<file path="config.mk">
export PLATFORM = asap7
export DESIGN_NAME = sprite_anim_addr
export DESIGN_NICKNAME = d
export VERILOG_FILES = /design/src/rtl/sprite_pkg.sv /design/src/rtl/sprite_frame_seq.sv /design/src/rtl/sprite_anim_addr.sv
export SDC_FILE = /design/constraint.sdc
export NUM_CORES = 1
export LEC_CHECK = 0
export BUFFER_PORTS_ARGS = -buffer_cell BUFx2_ASAP7_75t_R
export CORE_MARGIN = 2.5
export CORE_UTILIZATION = 40
export CORNER = BC
export CTS_BUF_LIST = BUFx4_ASAP7_75t_R BUFx8_ASAP7_75t_R BUFx16f_ASAP7_75t_R
export DETAILED_ROUTE_END_ITERATION = 8
export GPL_TIMING_DRIVEN = 0
export HOLD_SLACK_MARGIN = 5.0
export MAX_ROUTING_LAYER = M5
export PLACE_DENSITY_LB_ADDON = 0.2
export REMOVE_ABC_BUFFERS = 1
export SYNTH_ARGS = -nofsm -noshare
export SYNTH_HDL_FRONTEND = slang
export SYNTH_HIERARCHICAL = 1
export SYNTH_MINIMUM_KEEP_SIZE = 0
export SYNTH_SLANG_ARGS = --single-unit
</file>
<file path="constraint.sdc">
# times in ps, capacitances in fF
create_clock -name Clk -period 890 [get_ports Clk]
set_input_delay 222.5 -clock Clk [delete_from_list [all_inputs] [get_ports Clk]]
set_output_delay 222.5 -clock Clk [all_outputs]
set_load 2 [all_outputs]
</file>
<file path="src/rtl/sprite_pkg.sv">
// Types and helpers shared by the sprite rendering blocks.
// Coordinates are carried at 11 bits so that position + extent never wraps.
package sprite_pkg;

  typedef enum logic {
    IDLE,
    RUN
  } anim_state_t;

  typedef logic [10:0] coord_t;

  function automatic int frame_size(input int w, input int h);
    return w * h;
  endfunction

endpackage

</file>
<file path="src/rtl/sprite_frame_seq.sv">
// Animation frame sequencer: steps through the strip on frame_tick while
// the object moves, and latches facing once per video frame.
module sprite_frame_seq
  import sprite_pkg::*;
#(
  parameter int NUM_FRAMES = 4,
  parameter int FRAME_HOLD = 6,
  parameter int FIDX_W     = 2
) (
  input  logic              Clk,
  input  logic              Reset,
  input  logic              frame_tick,
  input  logic              moving,
  input  logic              direction,
  output logic [FIDX_W-1:0] frameIdx,
  output logic              dirLatched
);

  localparam int HOLD_W =
    (FRAME_HOLD > 1) ? $clog2(FRAME_HOLD) : 1;
  localparam logic [HOLD_W-1:0] HOLD_LAST =
    HOLD_W'(FRAME_HOLD - 1);
  localparam logic [FIDX_W-1:0] FIDX_LAST =
    FIDX_W'(NUM_FRAMES - 1);

  anim_state_t       r_state;
  anim_state_t       w_state_nxt;
  logic [HOLD_W-1:0] r_hold;
  logic [HOLD_W-1:0] w_hold_nxt;
  logic [FIDX_W-1:0] r_fidx;
  logic [FIDX_W-1:0] w_fidx_nxt;
  logic              r_dir;

  always_ff @(posedge Clk) begin
    if (Reset) r_state <= IDLE;
    else       r_state <= w_state_nxt;
  end

  always_comb begin
    w_state_nxt = r_state;
    if (frame_tick) begin
      unique case (r_state)
        IDLE: if (moving)  w_state_nxt = RUN;
        RUN:  if (!moving) w_state_nxt = IDLE;
      endcase
    end
  end

  // Entering RUN, leaving RUN and idling all restart at frame 0.
  always_comb begin
    w_hold_nxt = r_hold;
    w_fidx_nxt = r_fidx;
    if (frame_tick) begin
      if (r_state == RUN && moving) begin
        if (r_hold == HOLD_LAST) begin
          w_hold_nxt = '0;
          w_fidx_nxt = (r_fidx == FIDX_LAST) ?
                       '0 : r_fidx + 1'b1;
        end else begin
          w_hold_nxt = r_hold + 1'b1;
        end
      end else begin
        w_hold_nxt = '0;
        w_fidx_nxt = '0;
      end
    end
  end

  always_ff @(posedge Clk) begin
    if (Reset) begin
      r_hold <= '0;
      r_fidx <= '0;
      r_dir  <= 1'b0;
    end else begin
      r_hold <= w_hold_nxt;
      r_fidx <= w_fidx_nxt;
      if (frame_tick) r_dir <= direction;
    end
  end

  assign frameIdx   = r_fidx;
  assign dirLatched = r_dir;

endmodule

</file>
<file path="src/rtl/sprite_anim_addr.sv">
// Animated sprite ROM address generator: hit test, optional mirroring
// and strip addressing, registered once toward the ROM.
module sprite_anim_addr
  import sprite_pkg::*;
#(
  parameter int SPRITE_W    = 68,
  parameter int SPRITE_H    = 34,
  parameter int NUM_FRAMES  = 4,
  parameter int FRAME_HOLD  = 6,
  parameter int BASE_OFFSET = 0,
  parameter int LEFT_OFFSET = 9248,
  parameter int MIRROR_MODE = 1,
  parameter int ADDR_W      = 21,
  localparam int FIDX_W =
    (NUM_FRAMES > 1) ? $clog2(NUM_FRAMES) : 1
) (
  input  logic              Clk,
  input  logic              Reset,
  input  logic              frame_tick,
  input  logic              moving,
  input  logic              direction,
  input  logic [9:0]        DrawX,
  input  logic [9:0]        DrawY,
  input  logic [9:0]        PosX,
  input  logic [9:0]        PosY,
  output logic              spriteOn,
  output logic [ADDR_W-1:0] spriteAddress,
  output logic [FIDX_W-1:0] frameIdx
);

  localparam int FRAME_SZ = frame_size(SPRITE_W, SPRITE_H);
  localparam coord_t W11 = coord_t'(SPRITE_W);
  localparam coord_t H11 = coord_t'(SPRITE_H);

  logic [FIDX_W-1:0] w_fidx;
  logic              w_dir;
  coord_t            w_dx;
  coord_t            w_dy;
  coord_t            w_px;
  coord_t            w_py;
  coord_t            w_col;
  coord_t            w_row;
  coord_t            w_col_m;
  logic              w_hit;
  logic [ADDR_W-1:0] w_addr;
  logic              r_on;
  logic [ADDR_W-1:0] r_addr;

  sprite_frame_seq #(
    .NUM_FRAMES (NUM_FRAMES),
    .FRAME_HOLD (FRAME_HOLD),
    .FIDX_W     (FIDX_W)
  ) u_seq (
    .Clk        (Clk),
    .Reset      (Reset),
    .frame_tick (frame_tick),
    .moving     (moving),
    .direction  (direction),
    .frameIdx   (w_fidx),
    .dirLatched (w_dir)
  );

  assign w_dx = {1'b0, DrawX};
  assign w_dy = {1'b0, DrawY};
  assign w_px = {1'b0, PosX};
  assign w_py = {1'b0, PosY};

  assign w_hit = (w_dx >= w_px) && (w_dx < w_px + W11) &&
                 (w_dy >= w_py) && (w_dy < w_py + H11);

  assign w_col   = w_dx - w_px;
  assign w_row   = w_dy - w_py;
  assign w_col_m = (MIRROR_MODE != 0 && w_dir) ?
                   W11 - 11'd1 - w_col : w_col;

  // Constant-operand products only; no variable x variable multiply.
  always_comb begin
    w_addr = ADDR_W'(BASE_OFFSET)
           + ADDR_W'(FRAME_SZ * int'(w_fidx))
           + ADDR_W'(SPRITE_W * int'(w_row))
           + ADDR_W'(w_col_m);
    if (MIRROR_MODE == 0 && w_dir)
      w_addr = w_addr + ADDR_W'(LEFT_OFFSET);
  end

  always_ff @(posedge Clk) begin
    if (Reset) begin
      r_on   <= 1'b0;
      r_addr <= '0;
    end else begin
      r_on   <= w_hit;
      r_addr <= w_hit ? w_addr : '0;
    end
  end

  assign spriteOn      = r_on;
  assign spriteAddress = r_addr;
  assign frameIdx      = w_fidx;

endmodule

</file>
==> results of run 1 <==
-- metrics by stage --
stage / power [uW] / setup slack, ps / util [%]
2_1_floorplan: 360.8 / 95.84 / -
3_3_place_gp: 390.9 / 6.255 / 44.20
3_5_place_dp: 394.1 / 3.221 / 44.20
4_1_cts: 415.8 / 52.57 / 44.42
5_1_grt: 432.0 / 36.00 / 44.42
6_report: 413.9 / 54.37 / 44.42
-- cells by family (layout without fill, tap and decap cells) --
group                      after synthesis  after routing  share of synthesized area (%)
other                                    1              4                        0.06292
buffers and inverters                  108            154                          8.347
DFF                                     26             26                          10.91
xor gates and xnor gates                68             68                          15.75
AOI/OAI and AO/OA                      166            166                          32.15
and+or+nand+nor                        196            196                          26.41
adders and majority gates               26             26                          6.376
-- synthesized netlist by cell type (2+ instances only) --
library cell  instances
AND2x2               39
AND3x1               30
AND4x1               14
AO211x2               8
AO21x1               28
AO221x1               8
AO22x1               10
AO31x2                8
AO32x1                2
AOI211x1              6
AOI21x1              11
AOI221x1              4
AOI22x1               3
BUFx2                17
BUFx6f                4
DFFHQNx1             26
FAx1                 14
INVx1                84
MAJx2                12
NAND2x1              44
NAND3x1               3
NOR2x1               11
NOR3x1                6
OA211x2              26
OA21x2               26
OA31x2                9
OAI21x1               9
OAI22x1               4
OR2x2                18
OR3x1                13
OR4x1                12
OR5x1                 4
XNOR2x1               3
XNOR2x2              46
XOR2x2               19
-- power breakdown --
part / switching [uW] / internal [uW] / total, uW
registers: 0.428 / 44.8 / 45.2
clock network: 13.8 / 8.78 / 22.6
logic: 170 / 176 / 346
-- state kept, by name, summed over array words and instances, names as in the netlist --
signal,cells
spriteAddress,18
u_seq/dirLatched,1
u_seq/frameIdx,2
spriteOn,1
u_seq/r_hold,3
u_seq/r_state,1
-- cell type report --
class | instances | area, um2 | share of cell area [%]
flip-flops and latches | 26 | 7.582 | 10.04
repair buffers | 65 | 4.739 | 6.273
clock buffers | 3 | 0.3062 | 0.4053
tie cells | 4 | 0.1750 | 0.2316
inverters | 85 | 3.776 | 4.999
well taps | 96 | 2.799 | 3.706
clock inverters | 1 | 0.07290 | 0.09651
multi-input cells | 456 | 56.09 | 74.25
-- worst max-delay path, stage by stage --
cell,delay (ps)
BUFx2,22
XNOR2x1,22
OA211x2,29
OA31x2,35
OA21x2,22
INVx1,7
MAJx2,18
MAJx2,18
FAx1,114
INVx1,35
OR4x1,42
AND4x2,25
AO32x2,35
AO21x1,20
OR4x1,36
FAx1,79
OA21x2,31
OA31x2,23
OA21x2,18
OA21x2,16
-- final timing paths --
path	from	endpoint	slack, ps	depth (start not counted)
setup reg to reg	u_seq/dirLatched$_SDFFE_PP0P_	spriteAddress[12]$_SDFF_PP0_	444	17
setup / recovery	DrawY[3]	spriteAddress[14]$_SDFF_PP0_	54	20
hold / removal	u_seq/frameIdx[0]$_SDFFE_PP0P_	u_seq/frameIdx[0]$_SDFFE_PP0P_	44	1
hold reg to reg	u_seq/frameIdx[0]$_SDFFE_PP0P_	u_seq/frameIdx[0]$_SDFFE_PP0P_	44	1
-- layer usage --
metal	GRT usage (%)	wire length [um]	up-vias
M1	-	-	2132
M2	10.90	569	2781
M3	9.425	624	143
M4	1.518	98	37
M5	1.757	78	0
M6	-	0	0
M7	-	0	-
==> flow_summary_export.csv, run 1 <==
group,metric,value,unit
placed_design,dpl.hpwl,1199,um
power_and_ir_drop,max-vdd-ir-drop,1606,uV
placed_design,dp.cells,732,
global_routing,grt_pass1_vias,4736,
synth,netlist_area,69.52,um2
power_and_ir_drop,leakagePower,0.05012,uW
clocking,cts_max_level,1,
timing,tightest_slew,190.0,ps
synth,synth_warnings,33,
synth,ys_types,45,
detailed_routing,drt-total-wl,1370,um
flow_run,max_cap_violations,0,
detailed_routing,vias,5093,
timing,setup_viol,0,
global_routing,grtUsageTotal,6.325,%
timing,fmax,1.197,GHz
die,ioPinCount,69,
detailed_routing,wl_per_cell,1.861,um
placed_design,numPortBuffers,65,
synth,synth_top_cell_area_share,10.91,%
layout,num-fill-cells,924,
timing,maxSlewHeadroom,40.63,%
die,rows,48,
synth,synth_flop_cell,"DFFHQNx1",
synth,syn_area_per_cell,0.1176,um2
worst_setup_path,crit_required,930,ps
layout,stdcell_count,736,
clocking,hold_buffers,0,
synth,synthCells,591,
detailed_routing,postRouteAntennaNets,0,
clocking,cts_tree,"built",
timing,period_share,93.89,%
synth,synth_area_leaders,"DFFHQNx1 (11%), XNOR2x2 (11%), NAND2x1 (5.5%), INVx1 (5.3%), AND2x2 (4.9%)",
detailed_routing,dr.pass1.iters,3,
timing,min_period,835.6,ps
detailed_routing,drtIter0Drc,120,
clocking,cts_resized,0,
timing,slew_violations,0,
timing,tns,0,ps
layout,fin_area,75.54,um2
clocking,ctsRootBufferMaster,"BUFx4",
timing,clock_skew,2.338,ps
detailed_routing,drc,0,
layout,final_common_cell,"INVx1",
synth,synth_seq_cells,26,
global_routing,grt_overflow_total,0,
global_routing,grt_pass1_wl,2187,um
placed_design,place_congestion,0.5923,
clocking,path_clk_slew,22,ps
synth,async_flop_share,0,%
die,core-area,170.1,um2
worst_setup_path,worstPathArrival,875,ps
clocking,cts_setup_buffers,0,
layout,area_delta_synth_final,8.663,%
die,die_h,18.18,um
worst_setup_path,start_kind,"input port",
clocking,cts-buffers-inserted,3,
synth,yosysSeqAreaShare,10.91,%
status,status,"completed",
clocking,clock_path_buffers,2,
timing,hold_violations,0,
clocking,clock_sinks,26,
worst_setup_path,critical_path.max_fanout,13,
layout,drive_gt1_share,44.69,%
placed_design,dpl_cell_area,75.16,um2
worst_setup_path,cp-end-kind,"register",
power_and_ir_drop,p_per_area,5480,nW/um2
timing,holdWs,44.35,ps
die,die_area,330.6,um2
worst_setup_path,path_class,"in2reg",
die,start_util,40.88,%
clocking,clkLatencyLatePin,41,ps
hold_path,holdCritPathClass,"reg2reg",
synth,yosys.area.top_type,"DFFHQNx1",
timing,rsz0062_at_grt,"no",
layout,final_cell_mix,"INVx1 (84), BUFx2 (65), XNOR2x2 (46)",
global_routing,grt_start_max_net_pins,22,
detailed_routing,via_per_inst,6.920,
layout,finalNetCount,700,
die,die_w,18.18,um
layout,n_antenna_cell,0,
Note: power is estimated with default switching activity, not from simulation.
==> run 2, diff against run 1 <==
--- a/config.mk
+++ b/config.mk
@@ -15,7 +15,6 @@
 export HOLD_SLACK_MARGIN = 5.0
 export MAX_ROUTING_LAYER = M5
 export PLACE_DENSITY_LB_ADDON = 0.2
-export REMOVE_ABC_BUFFERS = 1
 export SYNTH_ARGS = -nofsm -noshare
 export SYNTH_HDL_FRONTEND = slang
 export SYNTH_HIERARCHICAL = 1
==> run 2 against run 1 <==
  * Count of clock-buffer cells in the layout is the same
  * Core utilization grew 0.63 points
  * Register-to-register slack gained 4 ps
  * Sequential power is essentially flat
  * Critical endpoint is now spriteAddress[12]$_SDFF_PP0_
  * Largest power group unchanged
  * Sequential cell count stayed put
  * Cell count up 1.4%
  * Setup slack improved by 41 ps
  * Routed wire length grew 0.29%
==> flow_summary_export.csv, run 2 (synthesis results as in run 1) <==
group,metric,value,unit
worst_setup_path,path_buf_inv,4,
detailed_routing,wl_per_cell,1.842,um
timing,fmax,1.258,GHz
power_and_ir_drop,p_total,416.1,uW
detailed_routing,drc,0,
timing,setup_viol,0,
clocking,ctsRootBufferMaster,"BUFx4",
timing,clock_skew,2.316,ps
die,die_area,330.6,um2
clocking,cts_max_level,1,
global_routing,grt_overflow_total,0,
layout,largest_reg_flops,18,
worst_setup_path,reg2reg_depth,18,
clocking,cts_setup_buffers,0,
clocking,cts-buffers-inserted,3,
clocking,cts_tree,"built",
die,rows,48,
detailed_routing,vias,5031,
timing,min_period,794.9,ps
layout,final_cell_mix,"INVx1 (84), BUFx2 (69), XNOR2x2 (46)",
worst_setup_path,crit_required,923,ps
worst_setup_path,cp-end-kind,"register",
clocking,clkLatencyLatePin,41,ps
layout,finalNetCount,710,
timing,hold_violations,0,
power_and_ir_drop,clkPwrFrac,5.3,%
layout,final_common_cell,"INVx1",
power_and_ir_drop,leakagePower,0.05113,uW
worst_setup_path,cpLargestDelayFamily,"adder cells",
clocking,clock_sinks,26,
detailed_routing,drtIter0Drc,96,
global_routing,grt_pass1_vias,4881,
die,ioPinCount,69,
power_and_ir_drop,max-vdd-ir-drop,1493,uV
timing,period_share,89.32,%
power_and_ir_drop,pwr-share-comb,83.8,%
worst_setup_path,cp_cell_sequence,"BUFx2, INVx1, AND2x2, INVx1, FAx1, INVx1, AND4x1, AO21x1, OR2x2, FAx1, XNOR2x2, XNOR2x2, FAx1, XOR2x2, OR4x1, NAND2x1, OR2x2, OA211x2, NOR3x1, XNOR2x2, AND2x2",
hold_path,holdCritPathClass,"reg2reg",
power_and_ir_drop,switching_share,44.29,%
detailed_routing,dr.pass1.iters,4,
die,die_h,18.18,um
clocking,hold_buffers,0,
timing,tightest_slew,192.0,ps
timing,maxSlewHeadroom,40.01,%
status,status,"completed",
detailed_routing,via_per_inst,6.744,
hold_path,hold_depth,1,
die,start_util,40.88,%
worst_setup_path,worstPathArrival,828,ps
clocking,clock_path_buffers,2,
detailed_routing,drt-total-wl,1374,um
global_routing,grtUsageTotal,6.407,%
placed_design,dpl.hpwl,1229,um
worst_setup_path,crit_cells,21,
power_and_ir_drop,pwr-share-seq,10.9,%
power_and_ir_drop,p_per_area,5431,nW/um2
power_and_ir_drop,power.internal,231.7,uW
die,die_w,18.18,um
layout,n_antenna_cell,0,
worst_setup_path,start_kind,"input port",
placed_design,place_congestion,0.6122,
flow_run,max_cap_violations,0,
worst_setup_path,critical_path.max_fanout,8,
worst_setup_path,critPathMaxStageDelay,129,ps
timing,tns,0,ps
clocking,path_clk_slew,21,ps
global_routing,grt_start_max_net_pins,16,
layout,drive_gt1_share,45.54,%
die,core-area,170.1,um2
worst_setup_path,path_class,"in2reg",
timing,rsz0062_at_grt,"no",
detailed_routing,postRouteAntennaNets,0,
placed_design,numPortBuffers,52,
clocking,cts_resized,0,
global_routing,grt_pass1_wl,2203,um
timing,slew_violations,0,
layout,area_delta_synth_final,10.21,%
worst_setup_path,crit_slowest_cell,"FAx1",
power_and_ir_drop,p_sw,184.3,uW
-- run 2: cell count changes in the layout (fill, tap and decap cells not counted), sizes merged --
cell  previous run  this run
BUF             68        78
-- run 2: path summary, 6_finish.rpt --
check	slack, ps	from	end
worst max register to register	449	u_seq/dirLatched$_SDFFE_PP0P_	spriteAddress[12]$_SDFF_PP0_
worst min register to register	43	u_seq/frameIdx[0]$_SDFFE_PP0P_	u_seq/frameIdx[0]$_SDFFE_PP0P_
worst max-delay path	95	DrawY[0]	spriteAddress[12]$_SDFF_PP0_
worst min-delay path	43	u_seq/frameIdx[0]$_SDFFE_PP0P_	u_seq/frameIdx[0]$_SDFFE_PP0P_
-- run 2: layout make-up --
type	count	area, um2
buffer	23	2.027
clock buffer	3	0.3062
clock inverter	1	0.07290
fill	894	93.44
inverter	85	3.776
multi-input combinational	456	56.09
sequential	26	7.582
tap	96	2.799
tie	4	0.1750
timing repair buffer	52	3.791
-- run 2: per-layer routing --
metal  wire length [um]  vias to the layer above  global-route usage (%)
M6                    0                        0                       -
M5                   60                        0                   1.450
M3                  633                      177                   9.781
M7                    0                        -                       -
M4                  108                       34                   1.733
M1                    -                     2153                       -
M2                  571                     2667                   10.88
-- run 2: power groups by stage --
stage / logic [uW] / clock network (uW) / registers (uW)
6_report: 349 / 22.2 / 45.2
5_1_grt: 364 / 24.1 / 45.3
4_1_cts: 349 / 22.9 / 45.2
3_5_place_dp: 349 / 0 / 47.0
3_3_place_gp: 346 / 0 / 47.0
2_1_floorplan: 320 / 0 / 47.0
-- run 2: through the flow --
step / std cells / cell area, um2 / worst slack (ps) / util [%] / hold WS (ps)
2_1_floorplan: 594 / 69.65 / 125.3 / - / 40.72
3_3_place_gp: 742 / 76.24 / 52.99 / 44.83 / 42.16
3_5_place_dp: 742 / 76.24 / 48.71 / 44.83 / 43.06
4_1_cts: 746 / 76.62 / 97.35 / 45.05 / 43.35
5_1_grt: 746 / 76.62 / 70.58 / 45.05 / 44.72
6_report: 746 / 76.62 / 95.05 / 45.05 / 42.98
==> run 3, diff against run 2 <==
--- a/config.mk
+++ b/config.mk
@@ -6,8 +6,10 @@
 export NUM_CORES = 1
 export LEC_CHECK = 0
 export BUFFER_PORTS_ARGS = -buffer_cell BUFx2_ASAP7_75t_R
+export CELL_PAD_IN_SITES_DETAIL_PLACEMENT = 0
+export CELL_PAD_IN_SITES_GLOBAL_PLACEMENT = 2
 export CORE_MARGIN = 2.5
-export CORE_UTILIZATION = 40
+export CORE_UTILIZATION = 38
 export CORNER = BC
 export CTS_BUF_LIST = BUFx4_ASAP7_75t_R BUFx8_ASAP7_75t_R BUFx16f_ASAP7_75t_R
 export DETAILED_ROUTE_END_ITERATION = 8
==> run 3 against run 2 <==
  * Routed wire length is 4.0% higher
  * Setup slack gained 0.90 ps
  * Cell count grew 0.27%
  * Critical endpoint unchanged
==> flow_summary_export.csv, run 3 (synthesis results as in run 1) <==
group,metric,value,unit
clocking,cts_resized,0,
timing,slew_violations,0,
detailed_routing,vias,5139,
detailed_routing,via_per_inst,6.870,
die,die_h,18.53,um
timing,maxSlewHeadroom,38.63,%
layout,n_antenna_cell,0,
timing,min_period,794.0,ps
worst_setup_path,cp_cell_sequence,"BUFx2, INVx1, AND2x2, INVx1, FAx1, INVx1, AND4x1, AO21x1, OR2x2, FAx1, XNOR2x2, XNOR2x2, FAx1, XOR2x2, OR4x1, NAND2x1, OR2x2, OA211x2, NOR3x1, XNOR2x2, AND2x2",
layout,finalNetCount,710,
placed_design,numPortBuffers,52,
worst_setup_path,critPathMaxStageDelay,130,ps
worst_setup_path,crit_slowest_cell,"FAx1",
timing,rsz0062_at_grt,"no",
status,status,"completed",
placed_design,dpl_cell_area,76.30,um2
layout,final_cell_mix,"INVx1 (84), BUFx2 (69), XNOR2x2 (46)",
layout,drive_gt1_share,45.54,%
timing,fmax,1.259,GHz
layout,seq_area,7.582,um2
global_routing,grt_start_max_net_pins,16,
power_and_ir_drop,p_per_area,5433,nW/um2
layout,num-fill-cells,948,
worst_setup_path,regToRegSetupSlack,446,ps
placed_design,dpl.hpwl,1266,um
die,start_util,39.08,%
power_and_ir_drop,p_total,416.6,uW
clocking,clock_sinks,26,
clocking,cts-buffers-inserted,3,
layout,final_util,43.10,%
global_routing,grt_pass1_vias,4916,
timing,setup_viol,0,
clocking,clkLatencyLatePin,42,ps
hold_path,hp-start,"u_seq/frameIdx[0]$_SDFFE_PP0P_",
detailed_routing,drtIter0Drc,123,
detailed_routing,postRouteAntennaNets,0,
die,die_area,343.2,um2
timing,hold_violations,0,
timing,tightest_slew,196.4,ps
layout,multi_input_area,56.09,um2
worst_setup_path,r2r-end,"spriteAddress[12]$_SDFF_PP0_",
layout,final_common_cell,"INVx1",
worst_setup_path,start_kind,"input port",
timing,tns,0,ps
power_and_ir_drop,power.internal,231.6,uW
detailed_routing,drt-total-wl,1429,um
global_routing,grtUsageTotal,6.439,%
global_routing,grt_overflow_total,0,
worst_setup_path,regToRegStartpoint,"u_seq/dirLatched$_SDFFE_PP0P_",
worst_setup_path,critical_path.max_fanout,8,
worst_setup_path,worstPathArrival,828,ps
clocking,path_clk_slew,22,ps
detailed_routing,dr.pass1.iters,4,
timing,period_share,89.22,%
worst_setup_path,reg2reg_depth,18,
worst_setup_path,cp-end-kind,"register",
layout,largest_reg_flops,18,
clocking,hold_buffers,0,
clocking,clock_path_buffers,2,
detailed_routing,drc,0,
die,ioPinCount,69,
die,rows,49,
layout,area_delta_synth_final,10.30,%
power_and_ir_drop,pwr-share-seq,10.9,%
power_and_ir_drop,leakagePower,0.05113,uW
clocking,cts_tree,"built",
power_and_ir_drop,switching_share,44.38,%
worst_setup_path,crit_start,"DrawY[0]",
worst_setup_path,path_class,"in2reg",
worst_setup_path,endpoint,"spriteAddress[12]$_SDFF_PP0_",
clocking,ctsRootBufferMaster,"BUFx4",
detailed_routing,wl_per_cell,1.910,um
die,core-area,177.9,um2
placed_design,place_congestion,0.5825,
worst_setup_path,crit_required,924,ps
power_and_ir_drop,max-vdd-ir-drop,1507,uV
flow_run,max_cap_violations,0,
clocking,cts_max_level,1,
clocking,cts_setup_buffers,0,
timing,clock_skew,3.541,ps
layout,fin_area,76.68,um2
global_routing,grt_pass1_wl,2309,um
hold_path,holdCritPathClass,"reg2reg",
die,die_w,18.53,um
power_and_ir_drop,clkPwrFrac,5.5,%
power_and_ir_drop,p_sw,184.9,uW
power_and_ir_drop,pwr-share-comb,83.7,%
## run 3: cell counts in the layout (fill, tap and decap cells not counted)
Identical to the previous run, type by type.
## run 3: worst min path at each step
stage / end / slack, ps / depth (start not counted)
finish: u_seq/frameIdx[0]$_SDFFE_PP0P_ / 43 / 1
detailed placement: u_seq/frameIdx[0]$_SDFFE_PP0P_ / 43 / 1
global route: u_seq/frameIdx[0]$_SDFFE_PP0P_ / 47 / 1
global placement: u_seq/frameIdx[0]$_SDFFE_PP0P_ / 42 / 1
CTS: u_seq/frameIdx[0]$_SDFFE_PP0P_ / 44 / 1
floorplan: u_seq/frameIdx[0]$_SDFFE_PP0P_ / 41 / 1
## run 3: power by group through the flow
stage | registers [uW] | logic [uW] | clock network (uW)
after floorplan | 47.0 | 320 | 0
after global routing | 45.3 | 365 | 24.5
final | 45.2 | 349 | 22.7
after global placement | 47.0 | 347 | 0
after detailed placement | 47.0 | 350 | 0
after CTS | 45.2 | 350 | 23.3
## run 3: through the flow
step                worst slack [ps]  instances  hold WS (ps)
CTS                            98.01        748         43.61
floorplan                      125.3        594         40.72
finish                         95.96        748         43.14
global route                   74.32        748         47.21
detailed placement             48.45        744         42.85
global placement               49.94        744         42.37
## run 3: critical path, delay by kind of cell
| family | cells | cell delay [ps] |
|---|---|---|
| AOI/OAI and AO/OA | 2 | 43 |
| xor gates and xnor gates | 4 | 110 |
| adders and majority gates | 3 | 201 |
| buffers and inverters | 4 | 76 |
| and+or+nand+nor | 8 | 171 |
## run 3: cell type report
class | instances | share of cell area (%)
multi-input cells | 456 | 73.15
tie cells | 4 | 0.2282
clock buffers | 3 | 0.3993
repair buffers | 52 | 4.944
inverters | 85 | 4.925
flip-flops and latches | 26 | 9.888
plain buffers | 23 | 2.643
clock inverters | 1 | 0.09508
well taps | 98 | 3.727
## run 3: metal layers
metal  wire length, um  GRT usage [%]
M6                   0              -
M2                 603          10.93
M3                 667          9.819
M7                   0              -
M4                  98          1.795
M5                  60          1.435
